**src/rtl/symbolic_qkd_pkg.sv**
```systemverilog
// Shared types and helpers for the symbolic QKD family: slot lifecycle,
// per-slot metadata layout and the obfuscation LFSR step.
package symbolic_qkd_pkg;

  localparam int          LFSR_W    = 16;
  // Feedback taps at bits 15, 13, 12 and 10.
  localparam logic [15:0] LFSR_TAPS = 16'hB400;

  // Metadata fields are sized for the widest identity/time any instance may
  // use; narrower instances zero-extend, so the constant-zero bits fold away.
  localparam int META_ID_W   = 16;
  localparam int META_TIME_W = 16;

  typedef enum logic [1:0] {
    EMPTY,
    ARMED,
    COLLAPSED
  } slot_state_e;

  typedef struct packed {
    logic [1:0]             basis;
    logic [1:0]             phase;
    logic [META_ID_W-1:0]   id;
    logic [META_TIME_W-1:0] t_start;
    logic [META_TIME_W-1:0] t_end;
  } slot_meta_t;

  // One Fibonacci step: shift left, feed the tap parity into bit 0.
  function automatic logic [LFSR_W-1:0] lfsr_next(input logic [LFSR_W-1:0] s);
    return {s[LFSR_W-2:0], ^(s & LFSR_TAPS)};
  endfunction

endpackage

```
**src/rtl/symbolic_qkd_bank_if.sv**
```systemverilog
// Init / read / tamper bundle between the key-distribution controller and
// the slot bank. The controller side is master, the bank is slave.
interface symbolic_qkd_bank_if #(
  parameter int DATA_W    = 8,
  parameter int NUM_SLOTS = 4,
  parameter int SLOT_W    = (NUM_SLOTS > 1) ? $clog2(NUM_SLOTS) : 1,
  parameter int ID_W      = 4,
  parameter int TIME_W    = 8
);
  logic                 init;
  logic [SLOT_W-1:0]    init_slot;
  logic [ID_W-1:0]      init_id;
  logic [TIME_W-1:0]    init_t_start;
  logic [TIME_W-1:0]    init_t_end;
  logic                 read;
  logic [SLOT_W-1:0]    read_slot;
  logic [1:0]           basis_in;
  logic [1:0]           phase_in;
  logic [ID_W-1:0]      identity_in;
  logic [TIME_W-1:0]    time_in;
  logic                 fuse_blow;
  logic [DATA_W-1:0]    value_out;
  logic                 output_enable;
  logic                 pad_enable;
  logic                 fuse_fire;
  logic                 init_reject;
  logic [NUM_SLOTS-1:0] armed_mask;
  logic                 fuse_blown;

  modport master (
    output init, init_slot, init_id, init_t_start, init_t_end,
    output read, read_slot, basis_in, phase_in, identity_in, time_in,
    output fuse_blow,
    input  value_out, output_enable, pad_enable, fuse_fire, init_reject,
    input  armed_mask, fuse_blown
  );

  modport slave (
    input  init, init_slot, init_id, init_t_start, init_t_end,
    input  read, read_slot, basis_in, phase_in, identity_in, time_in,
    input  fuse_blow,
    output value_out, output_enable, pad_enable, fuse_fire, init_reject,
    output armed_mask, fuse_blown
  );
endinterface

```
**src/rtl/qkd_slot.sv**
```systemverilog
// One read-once secret: lifecycle FSM, stored value, randomised tags and
// identity/time policy, plus its own authorisation term for the current read.
module qkd_slot
  import symbolic_qkd_pkg::*;
#(
  parameter int DATA_W = 8,
  parameter int ID_W   = 4,
  parameter int TIME_W = 8
) (
  input  logic              clk,
  input  logic              reset,
  input  logic [DATA_W+3:0] rnd,          // low LFSR bits: value, basis, phase
  input  logic              arm,          // init accepted for this slot
  input  logic              read_hit,     // a read addresses this slot
  input  logic              kill,         // global tamper, now or latched
  input  logic [ID_W-1:0]   init_id,
  input  logic [TIME_W-1:0] init_t_start,
  input  logic [TIME_W-1:0] init_t_end,
  input  logic [1:0]        basis_in,
  input  logic [1:0]        phase_in,
  input  logic [ID_W-1:0]   identity_in,
  input  logic [TIME_W-1:0] time_in,
  output logic              armed,
  output logic              authorised,
  output logic [DATA_W-1:0] value
);

  slot_state_e state_q, state_d;
  slot_meta_t  meta_q;
  logic        collapse;
  logic [META_TIME_W-1:0] now;

  assign armed    = (state_q == ARMED);
  assign collapse = armed & read_hit;
  assign now      = META_TIME_W'(time_in);

  // An inverted window can never satisfy both bounds, so it never authorises.
  assign authorised = armed
                    & (basis_in == meta_q.basis)
                    & (phase_in == meta_q.phase)
                    & (META_ID_W'(identity_in) == meta_q.id)
                    & (now >= meta_q.t_start)
                    & (now <= meta_q.t_end);

  // Lifecycle state register.
  // NOTE: clocked state always uses <= so every register samples pre-edge values.
  always_ff @(posedge clk or posedge reset) begin
    if (reset) state_q <= EMPTY;
    else       state_q <= state_d;
  end

  // Next state: tamper dominates, a read collapses, an accepted init arms.
  // NOTE: hold-by-default assignment first keeps this block free of latches.
  always_comb begin
    state_d = state_q;
    if (kill) begin
      state_d = EMPTY;
    end else begin
      unique case (state_q)
        ARMED:   if (read_hit) state_d = COLLAPSED;
        default: if (arm)      state_d = ARMED;
      endcase
    end
  end

  // Secret and metadata: captured on arm, scrambled on collapse or tamper.
  // NOTE: value and tags are reset too, so no secret survives a reset cycle.
  always_ff @(posedge clk or posedge reset) begin
    if (reset) begin
      value  <= '0;
      meta_q <= '0;
    end else if (kill || collapse) begin
      value  <= rnd[DATA_W-1:0];
    end else if (arm) begin
      value          <= rnd[DATA_W-1:0];
      meta_q.basis   <= rnd[DATA_W+1:DATA_W];
      meta_q.phase   <= rnd[DATA_W+3:DATA_W+2];
      meta_q.id      <= META_ID_W'(init_id);
      meta_q.t_start <= META_TIME_W'(init_t_start);
      meta_q.t_end   <= META_TIME_W'(init_t_end);
    end
  end

endmodule

```
**src/rtl/symbolic_qkd_bank.sv**
```systemverilog
// Multi-slot symbolic QKD bank: free-running obfuscation LFSR, slot decode,
// read mux and registered release / collapse / reject pulses.
module symbolic_qkd_bank
  import symbolic_qkd_pkg::*;
#(
  parameter int          DATA_W    = 8,
  parameter int          NUM_SLOTS = 4,
  parameter int          SLOT_W    = (NUM_SLOTS > 1) ? $clog2(NUM_SLOTS) : 1,
  parameter int          ID_W      = 4,
  parameter int          TIME_W    = 8,
  parameter logic [15:0] LFSR_SEED = 16'hACE1
) (
  input logic               clk,
  input logic               reset,
  symbolic_qkd_bank_if.slave bus
);

  logic [LFSR_W-1:0]    lfsr_q;
  logic                 fuse_blown_q;
  logic                 kill;
  logic [NUM_SLOTS-1:0] armed, auth, read_hit, arm;
  logic [DATA_W-1:0]    slot_value [NUM_SLOTS];

  logic                 read_valid, init_valid;
  logic                 armed_at_init, armed_at_read, auth_at_read;
  logic [DATA_W-1:0]    value_at_read;
  logic                 init_accept, release_now, fire_now;

  logic [DATA_W-1:0]    value_q;
  logic                 enable_q, fire_q, reject_q;

  assign kill       = bus.fuse_blow | fuse_blown_q;
  assign read_valid = bus.read & ({1'b0, bus.read_slot} < (SLOT_W+1)'(NUM_SLOTS));
  assign init_valid = bus.init & ({1'b0, bus.init_slot} < (SLOT_W+1)'(NUM_SLOTS));

  // Free-running obfuscation source.
  always_ff @(posedge clk or posedge reset) begin
    if (reset) lfsr_q <= LFSR_SEED;
    else       lfsr_q <= lfsr_next(lfsr_q);
  end

  // Sticky tamper flag; only reset clears it.
  always_ff @(posedge clk or posedge reset) begin
    if (reset)              fuse_blown_q <= 1'b0;
    else if (bus.fuse_blow) fuse_blown_q <= 1'b1;
  end

  // Select the addressed slot's status and value for init and read.
  always_comb begin
    armed_at_init = 1'b0;
    armed_at_read = 1'b0;
    auth_at_read  = 1'b0;
    value_at_read = '0;
    for (int i = 0; i < NUM_SLOTS; i++) begin
      if (bus.init_slot == SLOT_W'(i)) armed_at_init = armed[i];
      if (bus.read_slot == SLOT_W'(i)) begin
        armed_at_read = armed[i];
        auth_at_read  = auth[i];
        value_at_read = slot_value[i];
      end
    end
  end

  // An armed target (even one collapsing this very edge) refuses the init.
  assign init_accept = init_valid & ~fuse_blown_q & ~armed_at_init;
  assign release_now = read_valid & auth_at_read & ~kill;
  assign fire_now    = read_valid & armed_at_read & ~fuse_blown_q;

  for (genvar g = 0; g < NUM_SLOTS; g++) begin : g_slot
    assign read_hit[g] = read_valid  & (bus.read_slot == SLOT_W'(g));
    assign arm[g]      = init_accept & (bus.init_slot == SLOT_W'(g));

    qkd_slot #(
      .DATA_W (DATA_W),
      .ID_W   (ID_W),
      .TIME_W (TIME_W)
    ) u_slot (
      .clk          (clk),
      .reset        (reset),
      .rnd          (lfsr_q[DATA_W+3:0]),
      .arm          (arm[g]),
      .read_hit     (read_hit[g]),
      .kill         (kill),
      .init_id      (bus.init_id),
      .init_t_start (bus.init_t_start),
      .init_t_end   (bus.init_t_end),
      .basis_in     (bus.basis_in),
      .phase_in     (bus.phase_in),
      .identity_in  (bus.identity_in),
      .time_in      (bus.time_in),
      .armed        (armed[g]),
      .authorised   (auth[g]),
      .value        (slot_value[g])
    );
  end

  // Registered outputs: true value only on an authorised read, else noise.
  always_ff @(posedge clk or posedge reset) begin
    if (reset) begin
      value_q  <= '0;
      enable_q <= 1'b0;
      fire_q   <= 1'b0;
      reject_q <= 1'b0;
    end else begin
      value_q  <= release_now ? value_at_read : lfsr_q[DATA_W-1:0];
      enable_q <= release_now;
      fire_q   <= fire_now;
      reject_q <= bus.init & ~init_accept;
    end
  end

  assign bus.value_out     = value_q;
  assign bus.output_enable = enable_q;
  assign bus.pad_enable    = enable_q & ~fuse_blown_q;
  assign bus.fuse_fire     = fire_q;
  assign bus.init_reject   = reject_q;
  assign bus.armed_mask    = armed;
  assign bus.fuse_blown    = fuse_blown_q;

endmodule

```
**src/flat_wrapper.sv**
```systemverilog
// flat-port wrapper written by rule: the top's interface ports become plain ports
module symbolic_qkd_bank_flat import symbolic_qkd_pkg::*;
#(
  parameter int          DATA_W    = 8,
  parameter int          NUM_SLOTS = 4,
  parameter int          SLOT_W    = (NUM_SLOTS > 1) ? $clog2(NUM_SLOTS) : 1,
  parameter int          ID_W      = 4,
  parameter int          TIME_W    = 8,
  parameter logic [15:0] LFSR_SEED = 16'hACE1
)
  (clk, reset, bus_init, bus_init_slot, bus_init_id, bus_init_t_start, bus_init_t_end, bus_read, bus_read_slot, bus_basis_in, bus_phase_in, bus_identity_in, bus_time_in, bus_fuse_blow, bus_value_out, bus_output_enable, bus_pad_enable, bus_fuse_fire, bus_init_reject, bus_armed_mask, bus_fuse_blown);
  symbolic_qkd_bank_if #(.DATA_W(DATA_W), .NUM_SLOTS(NUM_SLOTS), .SLOT_W(SLOT_W), .ID_W(ID_W), .TIME_W(TIME_W)) bus_i ();
  input logic clk;
  input logic reset;
  input wire logic [$bits(bus_i.init)-1:0] bus_init;
  input wire logic [$bits(bus_i.init_slot)-1:0] bus_init_slot;
  input wire logic [$bits(bus_i.init_id)-1:0] bus_init_id;
  input wire logic [$bits(bus_i.init_t_start)-1:0] bus_init_t_start;
  input wire logic [$bits(bus_i.init_t_end)-1:0] bus_init_t_end;
  input wire logic [$bits(bus_i.read)-1:0] bus_read;
  input wire logic [$bits(bus_i.read_slot)-1:0] bus_read_slot;
  input wire logic [$bits(bus_i.basis_in)-1:0] bus_basis_in;
  input wire logic [$bits(bus_i.phase_in)-1:0] bus_phase_in;
  input wire logic [$bits(bus_i.identity_in)-1:0] bus_identity_in;
  input wire logic [$bits(bus_i.time_in)-1:0] bus_time_in;
  input wire logic [$bits(bus_i.fuse_blow)-1:0] bus_fuse_blow;
  output wire logic [$bits(bus_i.value_out)-1:0] bus_value_out;
  output wire logic [$bits(bus_i.output_enable)-1:0] bus_output_enable;
  output wire logic [$bits(bus_i.pad_enable)-1:0] bus_pad_enable;
  output wire logic [$bits(bus_i.fuse_fire)-1:0] bus_fuse_fire;
  output wire logic [$bits(bus_i.init_reject)-1:0] bus_init_reject;
  output wire logic [$bits(bus_i.armed_mask)-1:0] bus_armed_mask;
  output wire logic [$bits(bus_i.fuse_blown)-1:0] bus_fuse_blown;
  assign bus_i.init = bus_init;
  assign bus_i.init_slot = bus_init_slot;
  assign bus_i.init_id = bus_init_id;
  assign bus_i.init_t_start = bus_init_t_start;
  assign bus_i.init_t_end = bus_init_t_end;
  assign bus_i.read = bus_read;
  assign bus_i.read_slot = bus_read_slot;
  assign bus_i.basis_in = bus_basis_in;
  assign bus_i.phase_in = bus_phase_in;
  assign bus_i.identity_in = bus_identity_in;
  assign bus_i.time_in = bus_time_in;
  assign bus_i.fuse_blow = bus_fuse_blow;
  assign bus_value_out = bus_i.value_out;
  assign bus_output_enable = bus_i.output_enable;
  assign bus_pad_enable = bus_i.pad_enable;
  assign bus_fuse_fire = bus_i.fuse_fire;
  assign bus_init_reject = bus_i.init_reject;
  assign bus_armed_mask = bus_i.armed_mask;
  assign bus_fuse_blown = bus_i.fuse_blown;
  symbolic_qkd_bank #(.DATA_W(DATA_W), .NUM_SLOTS(NUM_SLOTS), .SLOT_W(SLOT_W), .ID_W(ID_W), .TIME_W(TIME_W), .LFSR_SEED(LFSR_SEED)) u_core (.clk(clk), .reset(reset), .bus(bus_i));
endmodule
```
**config.mk**
```make
export PLATFORM = asap7
export DESIGN_NAME = symbolic_qkd_bank_flat
export DESIGN_NICKNAME = d
export VERILOG_FILES = /design/src/rtl/symbolic_qkd_pkg.sv /design/src/rtl/symbolic_qkd_bank_if.sv /design/src/rtl/qkd_slot.sv /design/src/rtl/symbolic_qkd_bank.sv /design/src/flat_wrapper.sv
export SDC_FILE = /design/constraint.sdc
export NUM_CORES = 1
export LEC_CHECK = 0
export BUFFER_PORTS_ARGS = -buffer_cell BUFx2_ASAP7_75t_R
export CORE_MARGIN = 1.2
export CORE_UTILIZATION = 45
export CORNER = TC
export DETAILED_ROUTE_END_ITERATION = 7
export GPL_TIMING_DRIVEN = 0
export REMOVE_ABC_BUFFERS = 1
export SYNTH_ARGS = -nofsm -noshare
export SYNTH_HDL_FRONTEND = slang
export SYNTH_SLANG_ARGS = --single-unit
export TNS_END_PERCENT = 20
```
**constraint.sdc**
```tcl
# times in ps, capacitances in fF
create_clock -name clk -period 1620 [get_ports clk]
set_input_delay 162 -clock clk [delete_from_list [all_inputs] [get_ports clk]]
set_output_delay 162 -clock clk [all_outputs]
set_load 0.5 [all_outputs]
```
==> results of run 1 <==
==> cell usage after synthesis (3+ instances only) <==
cell type	instances
OR2x2	25
OR3x1	7
XNOR2x2	11
OA21x2	145
MAJx2	12
AO22x1	7
AND5x1	5
AOI211x1	3
BUFx2	42
DFFASRHQNx1	164
BUFx3	3
AND4x1	9
AND3x1	22
OR4x1	5
NOR2x1	13
OR5x1	5
NAND2x1	141
AO21x1	27
XOR2x2	45
OA211x2	14
INVx1	48
AOI21x1	13
AND2x2	36
OAI21x1	6
==> layer usage <==
metal | routed length [um] | vias to the layer above | part of all wire, %
M1 | - | 3061 | -
M2 | 1080 | 4865 | 43
M3 | 1200 | 330 | 48
M4 | 149 | 49 | 6.0
M5 | 58 | 0 | 2.3
M6 | 0 | 0 | 0
M7 | 0 | - | 0
==> kinds of logic after synthesis <==
family / count (synthesis) / share of synthesized area, %
fa+ha+maj: 12 / 1.22
xor+xnor: 57 / 7.11
other cells: 1 / 0.0340
simple gates: 269 / 18.7
buf+inv: 95 / 4.44
flops: 164 / 48.3
compound gates: 235 / 20.2
==> registers in the layout (all words and copies together), names as in the netlist <==
signal	cells
u_core.g_slot.u_slot.meta_q	96
u_core.g_slot.u_slot.value	32
u_core.lfsr_q	16
u_core.bus.value_out	8
u_core.g_slot.u_slot.state_q	8
u_core.bus.fuse_blown	1
u_core.bus.fuse_fire	1
u_core.bus.init_reject	1
u_core.bus.output_enable	1
==> stage by stage <==
stage	power [mW]	setup WS (ps)	cell area (um2)	cells	utilization (%)
3_3_place_gp	0.110	598	140	1134	49.7
6_report	0.210	1123	149	1180	52.8
3_5_place_dp	0.109	1049	144	1149	51.0
2_1_floorplan	0.103	823	132	949	-
5_1_grt	0.217	1111	149	1180	52.8
4_1_cts	0.211	1131	149	1180	52.8
==> area by class of cell <==
class                   count  area, um2
multi-input cells         573       60.8
flip-flops and latches    164       62.2
well taps                 124       3.62
fillers                  1500        133
repair buffers             76       7.92
inverters                  48       2.14
tie cells                 164       7.17
clock inverters            10       1.06
clock buffers              21       4.13
==> power by group through the flow <==
stage / registers (mW) / clock network (mW) / logic [mW]
2_1_floorplan: 0.0902 / 0 / 0.0126
5_1_grt: 0.0868 / 0.108 / 0.0215
3_5_place_dp: 0.0893 / 0 / 0.0202
3_3_place_gp: 0.0905 / 0 / 0.0191
6_report: 0.0870 / 0.103 / 0.0201
4_1_cts: 0.0871 / 0.104 / 0.0202
==> worst max path at each step <==
stage / startpoint / endpoint / slack (ps)
final: bus_read_slot[1] / u_core.g_slot[1].u_slot.meta_q[50]$_DFFE_PP0P_ / 1123
after global routing: bus_read_slot[1] / u_core.g_slot[1].u_slot.meta_q[50]$_DFFE_PP0P_ / 1111
after CTS: bus_read_slot[1] / u_core.g_slot[1].u_slot.meta_q[50]$_DFFE_PP0P_ / 1131
after detailed placement: bus_read_slot[1] / u_core.g_slot[1].u_slot.meta_q[50]$_DFFE_PP0P_ / 1049
after global placement: reset / u_core.lfsr_q[11]$_DFF_PP1_ / 598
after floorplan: reset / u_core.lfsr_q[0]$_DFF_PP1_ / 823
==> results.yml, run 1 <==
run_status:
  outcome: "complete, no violations"
final_layout:
  area_growth_pct: 15.8
  layout.nets: 1089
  final_cell_mix: "DFFASRHQNx1, TIEHIx1, OA21x2, NAND2x1, BUFx2"
  drive_above_1_share_pct: 38.6
  antenna_cells: 0
setup_path:
  crit_arrival_ps: 558
  critPathKind: "in2reg"
  slowest_stage: "INVx1"
  rr_worst_depth: 8
  cp_top_family: "buffers and inverters"
  critPathMaxFanout: 19
  worst_path_most_repeated_cell: "INVx1"
  cpPeakStageDelay_ps: 84
  required_ps: 1681
  end_kind: "flop"
  start_kind: "input pin"
  worst-path-buf-inv: 5
  path_depth: 9
  reg2reg_to: "u_core.g_slot[3].u_slot.meta_q[16]$_DFFE_PP0P_"
  r2r_start: "u_core.bus.fuse_blown$_DFFE_PP0P_"
  crit_chain: "BUFx2, INVx1, AND3x1, AO21x1, INVx1, NAND2x1, BUFx10, BUFx6f, OA21x2"
  r2r_slack_ps: 1219
cts:
  cts_max_path_buffers: 2
  cts_made_buffers: 17
  clock-sinks: 164
  cts_tree: "done"
  cts_setup_buffers: 0
  htree_levels: 4
  clockRootBuffer: "BUFx4"
  cts.hold.buffers_added: 0
  path_clk_slew_ps: 16
  worstSkewPairLatency_ps: 85
  cts_resized: 0
power_and_ir_drop:
  power_switching_uw: 59.4
  powerDensity_mw_per_mm2: 1410
  pwr-share-clk_pct: 48.9
  seqPwrFrac_pct: 41.5
  p_leak_nw: 127
  internal_power_uw: 150
  switching_share_pct: 28.3
  power_frac_comb_pct: 9.6
  vdd_drop_max_mv: 0.564
synth:
  syn_inst: 833
  synth_area_per_cell_um2: 0.155
  synth_seq_cells: 164
  yosysSeqAreaShare_pct: 48.3
  synth_area_um2: 129
  yosysWarnings: 1
  synth.largest_area_cell: "DFFASRHQNx1"
  ys.flop_type: "DFFASRHQNx1"
  synthArstFlopShare_pct: 100
  ys_types: 39
  synth_area_leaders: "DFFASRHQNx1, OA21x2, NAND2x1"
  synth_top_area_share_pct: 48.3
floorplan:
  die_h_um: 19.3
  start_util_pct: 45.6
  die_area_um2: 373
  num_rows: 62
  core_um2: 282
  io-pin-count: 62
  die_w_um: 19.3
grt:
  grt_max_degree: 52
  grtUsagem2_pct: 21.0
  gr-usage-m3_pct: 16.4
  grt_use_total_pct: 8.41
  use_m4_pct: 1.94
  grt_pass1_wl_mm: 3.93
  grt-ovfl-total: 0
  grt_most_used_layer: "M2"
  grt_pass1_vias: 7482
sta:
  setup-tns-final_ps: 0
  period_share_pct: 30.7
  slew_headroom_pct: 46.0
  report.final.hold_viol_count: 0
  finalSetupViolations: 0
  post-route-min-period_ps: 497
  rsz0062_at_grt: "no"
  finClkSkew_ps: 5.89
  max_freq_mhz: 2010
  slew_viol_final: 0
  holdWs_ps: 42.9
  worstMarginPinSlew_ps: 173
hold_path:
  min-delay-start: "u_core.lfsr_q[14]$_DFF_PP0_"
  hold_end: "u_core.lfsr_q[15]$_DFF_PP1_"
  hold_path.class: "reg2reg"
  whs_path_depth: 1
placement:
  place.gp.congestion: 0.529
  port_buffers: 61
  post-dp-hpwl_mm: 1.75
routing:
  num_vias: 8305
  drtIter0Drc: 195
  drtPass1Iterations: 3
  route.detailed.vias_per_inst: 7.04
  drc_errors: 0
  ant_nets: 0
  drt_wl_total_mm: 2.49
  routedWlPerCell_um: 2.11
run:
  max_cap_violations: 0
Power figures use the tool's default switching activity.
==> run 2, diff against run 1 <==
--- a/config.mk
+++ b/config.mk
@@ -5,12 +5,14 @@
 export SDC_FILE = /design/constraint.sdc
 export NUM_CORES = 1
 export LEC_CHECK = 0
+export ABC_AREA = 1
 export BUFFER_PORTS_ARGS = -buffer_cell BUFx2_ASAP7_75t_R
 export CORE_MARGIN = 1.2
 export CORE_UTILIZATION = 45
 export CORNER = TC
 export DETAILED_ROUTE_END_ITERATION = 7
 export GPL_TIMING_DRIVEN = 0
+export PLACE_DENSITY = 0.66
 export REMOVE_ABC_BUFFERS = 1
 export SYNTH_ARGS = -nofsm -noshare
 export SYNTH_HDL_FRONTEND = slang
==> constraint.sdc (replaced) <==
# times in ps, capacitances in fF
create_clock -name clk -period 430 [get_ports clk]
set_input_delay 43 -clock clk [delete_from_list [all_inputs] [get_ports clk]]
set_output_delay 43 -clock clk [all_outputs]
set_load 0.5 [all_outputs]
==> run 2 against run 1 <==
Compared with the run above:
- highest routed layer unchanged
- total power rose to 4.1 times the previous value
- die area rose by 19%
- largest cell class is now multi-input combinational cells
- critical path type is now reg2reg
- cell area rose by 22%
==> results.yml, run 2 <==
cts:
  worstSkewPairLatency_ps: 87
  cts_max_path_buffers: 2
  cts_tree: "done"
  clockRootBuffer: "BUFx4"
  cts_made_buffers: 17
  htree_levels: 4
  path_clk_slew_ps: 19
  clock-sinks: 164
placement:
  dp.cells: 1500
  post-dp-hpwl_mm: 2.10
  place.gp.congestion: 0.552
  port_buffers: 61
synth:
  syn_inst: 1184
  synthArstFlopShare_pct: 100
  synth_area_um2: 157
  yosysMostFrequentCell: "NAND2x1"
  ys_types: 39
  yosysWarnings: 1
  ys.flop_type: "DFFASRHQNx1"
  synth_area_leaders: "DFFASRHQNx1, NAND2x1, NOR2x1"
  synth_area_per_cell_um2: 0.133
  yosysSeqAreaShare_pct: 39.5
  synth_top_area_share_pct: 39.5
  synth.largest_area_cell: "DFFASRHQNx1"
  synth_seq_cells: 164
  netlist_top_cells_count: "NAND2x1, INVx1, DFFASRHQNx1, NOR2x1, OAI21x1"
routing:
  drt_wl_total_mm: 2.87
  ant_nets: 0
  drtIter0Drc: 164
  drc_errors: 0
  routedWlPerCell_um: 1.81
  drtPass1Iterations: 4
  num_vias: 10149
  route.detailed.vias_per_inst: 6.41
final_layout:
  fin_cells: 1583
  largest_reg_flops: 96
  area_growth_pct: 15.2
  largest-register: "u_core.g_slot.u_slot.meta_q"
  final_cell_mix: "NAND2x1, INVx1, DFFASRHQNx1, TIEHIx1, NOR2x1"
  fin_util_pct: 53.0
  fillerInstances: 1846
  reg.largest.list: "u_core.g_slot.u_slot.meta_q x96, u_core.g_slot.u_slot.value x32, u_core.lfsr_q x16"
  multiInputGateArea_um2: 81.6
  layout_commonest_cell: "NAND2x1"
  layout.nets: 1479
  regArea_um2: 62.2
  antenna_cells: 0
  drive_above_1_share_pct: 22.3
grt:
  grt_pass1_vias: 9193
  grt_pass1_wl_mm: 4.61
  grt_max_degree: 50
  grt_use_total_pct: 7.93
  grt-ovfl-total: 0
power_and_ir_drop:
  total_power_uw: 867
  p_leak_nw: 139
  vdd_drop_max_mv: 2.39
  powerDensity_mw_per_mm2: 4780
floorplan:
  core_um2: 342
  die_h_um: 21.1
  num_rows: 68
  die_area_um2: 445
  die_w_um: 21.1
  io-pin-count: 62
  start_util_pct: 46.0
setup_path:
  start_kind: "flop"
  r2r_slack_ps: 34
  crit_arrival_ps: 463
  end_kind: "flop"
  critPathMaxFanout: 14
  critPathKind: "reg2reg"
  required_ps: 498
sta:
  slew_headroom_pct: 21.1
  slew_viol_final: 0
  rsz0062_at_grt: "no"
  holdWs_ps: 3.16
  max_freq_mhz: 2530
  finClkSkew_ps: 7.16
  post-route-min-period_ps: 396
  finalSetupViolations: 0
  worstMarginPinSlew_ps: 252
  report.final.hold_viol_count: 0
  period_share_pct: 92.1
hold_path:
  hold_path.class: "in2reg"
run:
  max_cap_violations: 0
run_status:
  outcome: "complete, no violations"
-- run 2: cell types whose count changed in the layout (fill, tap and decap cells not counted), moves of 13 or more --
cell,before,now
AO21x1,27,65
AOI21x1,13,39
BUFx2,61,112
INVx1,47,167
NAND2x1,141,210
NAND3x1,0,15
NOR2x1,13,156
OA211x2,14,0
OA21x2,145,42
OAI21x1,6,82
OR2x2,25,5
XOR2x2,45,32
-- run 2: metal layers --
layer / vias up / track usage, % / wire length (um)
M5: 0 / 1.77 / 63
M6: 0 / 0 / 0
M3: 390 / 15.9 / 1420
M2: 5692 / 19.4 / 1210
M4: 53 / 1.65 / 178
M7: - / 0 / 0
M1: 4014 / - / -
-- run 2: cells by family after synthesis --
group / count (synthesis) / synth area share [%]
compound gates: 261 / 18.3
xor+xnor: 54 / 5.51
buf+inv: 236 / 8.59
flops: 164 / 39.5
other cells: 1 / 0.0278
simple gates: 468 / 28.1
-- run 2: area by class of cell --
class | instances | share of cell area, %
Multi-Input combinational cell | 783 | 45.0
Sequential cell | 164 | 34.3
Timing Repair Buffer | 125 | 6.22
Inverter | 179 | 4.46
Tie cell | 164 | 3.96
Tap cell | 136 | 2.19
Clock inverter | 15 | 2.00
Clock buffer | 17 | 1.86
-- run 2: power breakdown --
group | internal [mW] | switching, mW | total, mW
clock | 0.190 | 0.215 | 0.405
combinational | 0.0526 | 0.0829 | 0.136
sequential | 0.319 | 0.00721 | 0.326
-- run 2: final timing paths --
path	from	depth (start not counted)	to
max in group asynchronous	reset	5	u_core.lfsr_q[10]$_DFF_PP1_
hold reg to reg	u_core.lfsr_q[14]$_DFF_PP0_	1	u_core.lfsr_q[15]$_DFF_PP1_
setup reg to reg	u_core.g_slot[0].u_slot.state_q[0]$_DFFE_PP0P_	11	u_core.g_slot[1].u_slot.meta_q[21]$_DFFE_PP0P_
setup / recovery	u_core.g_slot[0].u_slot.state_q[0]$_DFFE_PP0P_	11	u_core.g_slot[1].u_slot.meta_q[21]$_DFFE_PP0P_
min in group asynchronous	reset	4	u_core.g_slot[2].u_slot.meta_q[16]$_DFFE_PP0P_
hold / removal	bus_init_id[3]	3	u_core.g_slot[3].u_slot.meta_q[35]$_DFFE_PP0P_
-- run 2: timing repair --
| item | CTS | global route |
|---|---|---|
| endpoints found under the hold margin | 108 | 2 |
| hold buffers | 50 | 1 |
| resized for setup | 0 | 0 |
| setup buffers | 0 | 0 |
-- run 2: critical path: stages, from the launching register on --
cell and delay (ps):
DFFASRHQNx1 66, INVx1 13, AND2x2 27, AND3x1 30
NOR3x1 17, NAND2x1 22, OR3x1 28, NOR2x1 45
BUFx10 49, BUFx10 31, NAND2x1 15, OA21x2 23
-- run 2: per-stage QoR --
stage,setup WS (ps),area [um2],setup TNS (ps)
floorplan,-248,159,-13408
global placement,-478,167,-43330
detailed placement,23.7,171,0
CTS,37.5,181,0
global route,17.4,181,0
finish,34.1,181,0
==> run 3, diff against run 2 <==
--- a/config.mk
+++ b/config.mk
@@ -7,9 +7,9 @@
 export LEC_CHECK = 0
 export ABC_AREA = 1
 export BUFFER_PORTS_ARGS = -buffer_cell BUFx2_ASAP7_75t_R
-export CORE_MARGIN = 1.2
 export CORE_UTILIZATION = 45
 export CORNER = TC
+export CTS_BUF_LIST = BUFx4_ASAP7_75t_R BUFx8_ASAP7_75t_R
 export DETAILED_ROUTE_END_ITERATION = 7
 export GPL_TIMING_DRIVEN = 0
 export PLACE_DENSITY = 0.66
==> run 3 against run 2 <==
Compared with the run above:
- first-iteration DRC count down 2.4%
- wire length about the same
- combinational power about the same
==> results.yml, run 3 (synthesized netlist as in run 2, its figures left out) <==
cts:
  cts_max_path_buffers: 2
  cts_setup_buffers: 0
  path_clk_slew_ps: 22
  worstSkewPairLatency_ps: 83
  clock-sinks: 164
  clockRootBuffer: "BUFx4"
  cts_made_buffers: 17
  cts.hold.buffers_added: 43
  htree_levels: 4
  cts_tree: "done"
  cts_resized: 0
power_and_ir_drop:
  powerDensity_mw_per_mm2: 4570
  p_leak_nw: 139
  vdd_drop_max_mv: 2.72
  total_power_uw: 827
  seqPwrFrac_pct: 39.3
  switching_share_pct: 36.1
  power_switching_uw: 299
  power_frac_comb_pct: 16.4
  internal_power_uw: 528
  pwr-share-clk_pct: 44.2
grt:
  grt_pass1_wl_mm: 4.61
  grt_max_degree: 55
  grt-ovfl-total: 0
  grt_use_total_pct: 8.37
  grt_pass1_vias: 9125
setup_path:
  crit_arrival_ps: 476
  critPathKind: "reg2reg"
  end_kind: "flop"
  start_kind: "flop"
  critPathMaxFanout: 12
  required_ps: 494
placement:
  post-dp-hpwl_mm: 2.11
  place.gp.congestion: 0.539
  placed_area_um2: 171
  port_buffers: 61
  dp_slack_ps: 21.1
sta:
  setup_ws_ps: 17.9
  report.final.hold_viol_count: 0
  setup-tns-final_ps: 0
  period_share_pct: 95.8
  finalSetupViolations: 0
  post-route-min-period_ps: 412
  worstMarginPinSlew_ps: 248
  slew_headroom_pct: 22.5
  max_freq_mhz: 2430
  finClkSkew_ps: 6.81
  slew_viol_final: 0
  holdWs_ps: 2.97
  rsz0062_at_grt: "no"
run:
  max_cap_violations: 0
final_layout:
  largest-register: "u_core.g_slot.u_slot.meta_q"
  multiInputGateArea_um2: 81.6
  layout.nets: 1481
  antenna_cells: 0
  fillerInstances: 1832
  largest_reg_flops: 96
  area_growth_pct: 15.0
  drive_above_1_share_pct: 22.4
  final_cell_mix: "NAND2x1, INVx1, DFFASRHQNx1, TIEHIx1, NOR2x1"
  regArea_um2: 62.2
  final_area_um2: 181
  layout_commonest_cell: "NAND2x1"
  reg.largest.list: "u_core.g_slot.u_slot.meta_q x96, u_core.g_slot.u_slot.value x32, u_core.lfsr_q x16"
run_status:
  outcome: "complete, no violations"
routing:
  drt_wl_total_mm: 2.87
  drtIter0Drc: 160
  routedWlPerCell_um: 1.81
  ant_nets: 0
  drc_errors: 0
  route.detailed.vias_per_inst: 6.48
  drtPass1Iterations: 3
  num_vias: 10277
floorplan:
  die_w_um: 20.7
  io-pin-count: 62
  core_um2: 342
  start_util_pct: 46.0
  num_rows: 68
  die_h_um: 20.7
  die_area_um2: 428
hold_path:
  hold_path.class: "in2async"
## run 3: changes by cell type in the layout (fill, tap and decap cells not counted), sizes merged
cell     change
BUF          +2
CKINVDC      -1
INV          +1
## run 3: path summary, 6_finish.rpt
kind	from	end	slack, ps	cells after the start
setup / recovery	u_core.g_slot[0].u_slot.state_q[0]$_DFFE_PP0P_	u_core.g_slot[0].u_slot.meta_q[23]$_DFFE_PP0P_	18	12
hold / removal	reset	u_core.g_slot[3].u_slot.meta_q[17]$_DFFE_PP0P_	3	4
setup reg to reg	u_core.g_slot[0].u_slot.state_q[0]$_DFFE_PP0P_	u_core.g_slot[0].u_slot.meta_q[23]$_DFFE_PP0P_	18	12
hold reg to reg	u_core.lfsr_q[14]$_DFF_PP0_	u_core.lfsr_q[15]$_DFF_PP1_	42	1
max in group asynchronous	reset	u_core.lfsr_q[11]$_DFF_PP1_	256	6
min in group clk	bus_init_id[3]	u_core.g_slot[2].u_slot.meta_q[35]$_DFFE_PP0P_	7	3
## run 3: routing by layer
| layer | wire, um | up-vias | global-route usage, % |
|---|---|---|---|
| M1 | - | 4019 | - |
| M2 | 1210 | 5754 | 20.9 |
| M3 | 1410 | 443 | 16.5 |
| M4 | 184 | 61 | 1.62 |
| M5 | 62 | 0 | 1.88 |
| M6 | 0 | 0 | 0 |
| M7 | 0 | - | 0 |
## run 3: critical path, cell delays in order (launching register included)
cell and delay (ps):
DFFASRHQNx1 67, INVx1 13, AND2x2 27, AND3x1 30
NOR3x1 17, NAND2x1 22, OR3x2 27, NOR2x1 52
BUFx6f 44, BUFx6f 26, BUFx6f 24, NAND2x1 13
OA21x2 21
## run 3: power groups by stage
stage	Sequential (mW)	Clock, mW	Combinational, mW
after global placement	0.339	0	0.123
after floorplan	0.337	0	0.0917
after detailed placement	0.335	0	0.128
after global routing	0.326	0.386	0.144
final	0.325	0.366	0.136
after CTS	0.326	0.373	0.135
## run 3: final cells by class
class / instances / area share [%]
clock buffer: 17 / 1.60
clock inverter: 15 / 1.92
multi-input combinational: 783 / 45.1
tap: 136 / 2.19
tie: 164 / 3.96
inverter: 179 / 4.46
timing repair buffer: 127 / 6.42
sequential: 164 / 34.3
## run 3: stage by stage
step	util (%)	std cells
3_3_place_gp	48.9	1487
4_1_cts	52.7	1576
6_report	52.9	1585
2_1_floorplan	-	1290
5_1_grt	52.9	1585
3_5_place_dp	49.9	1501
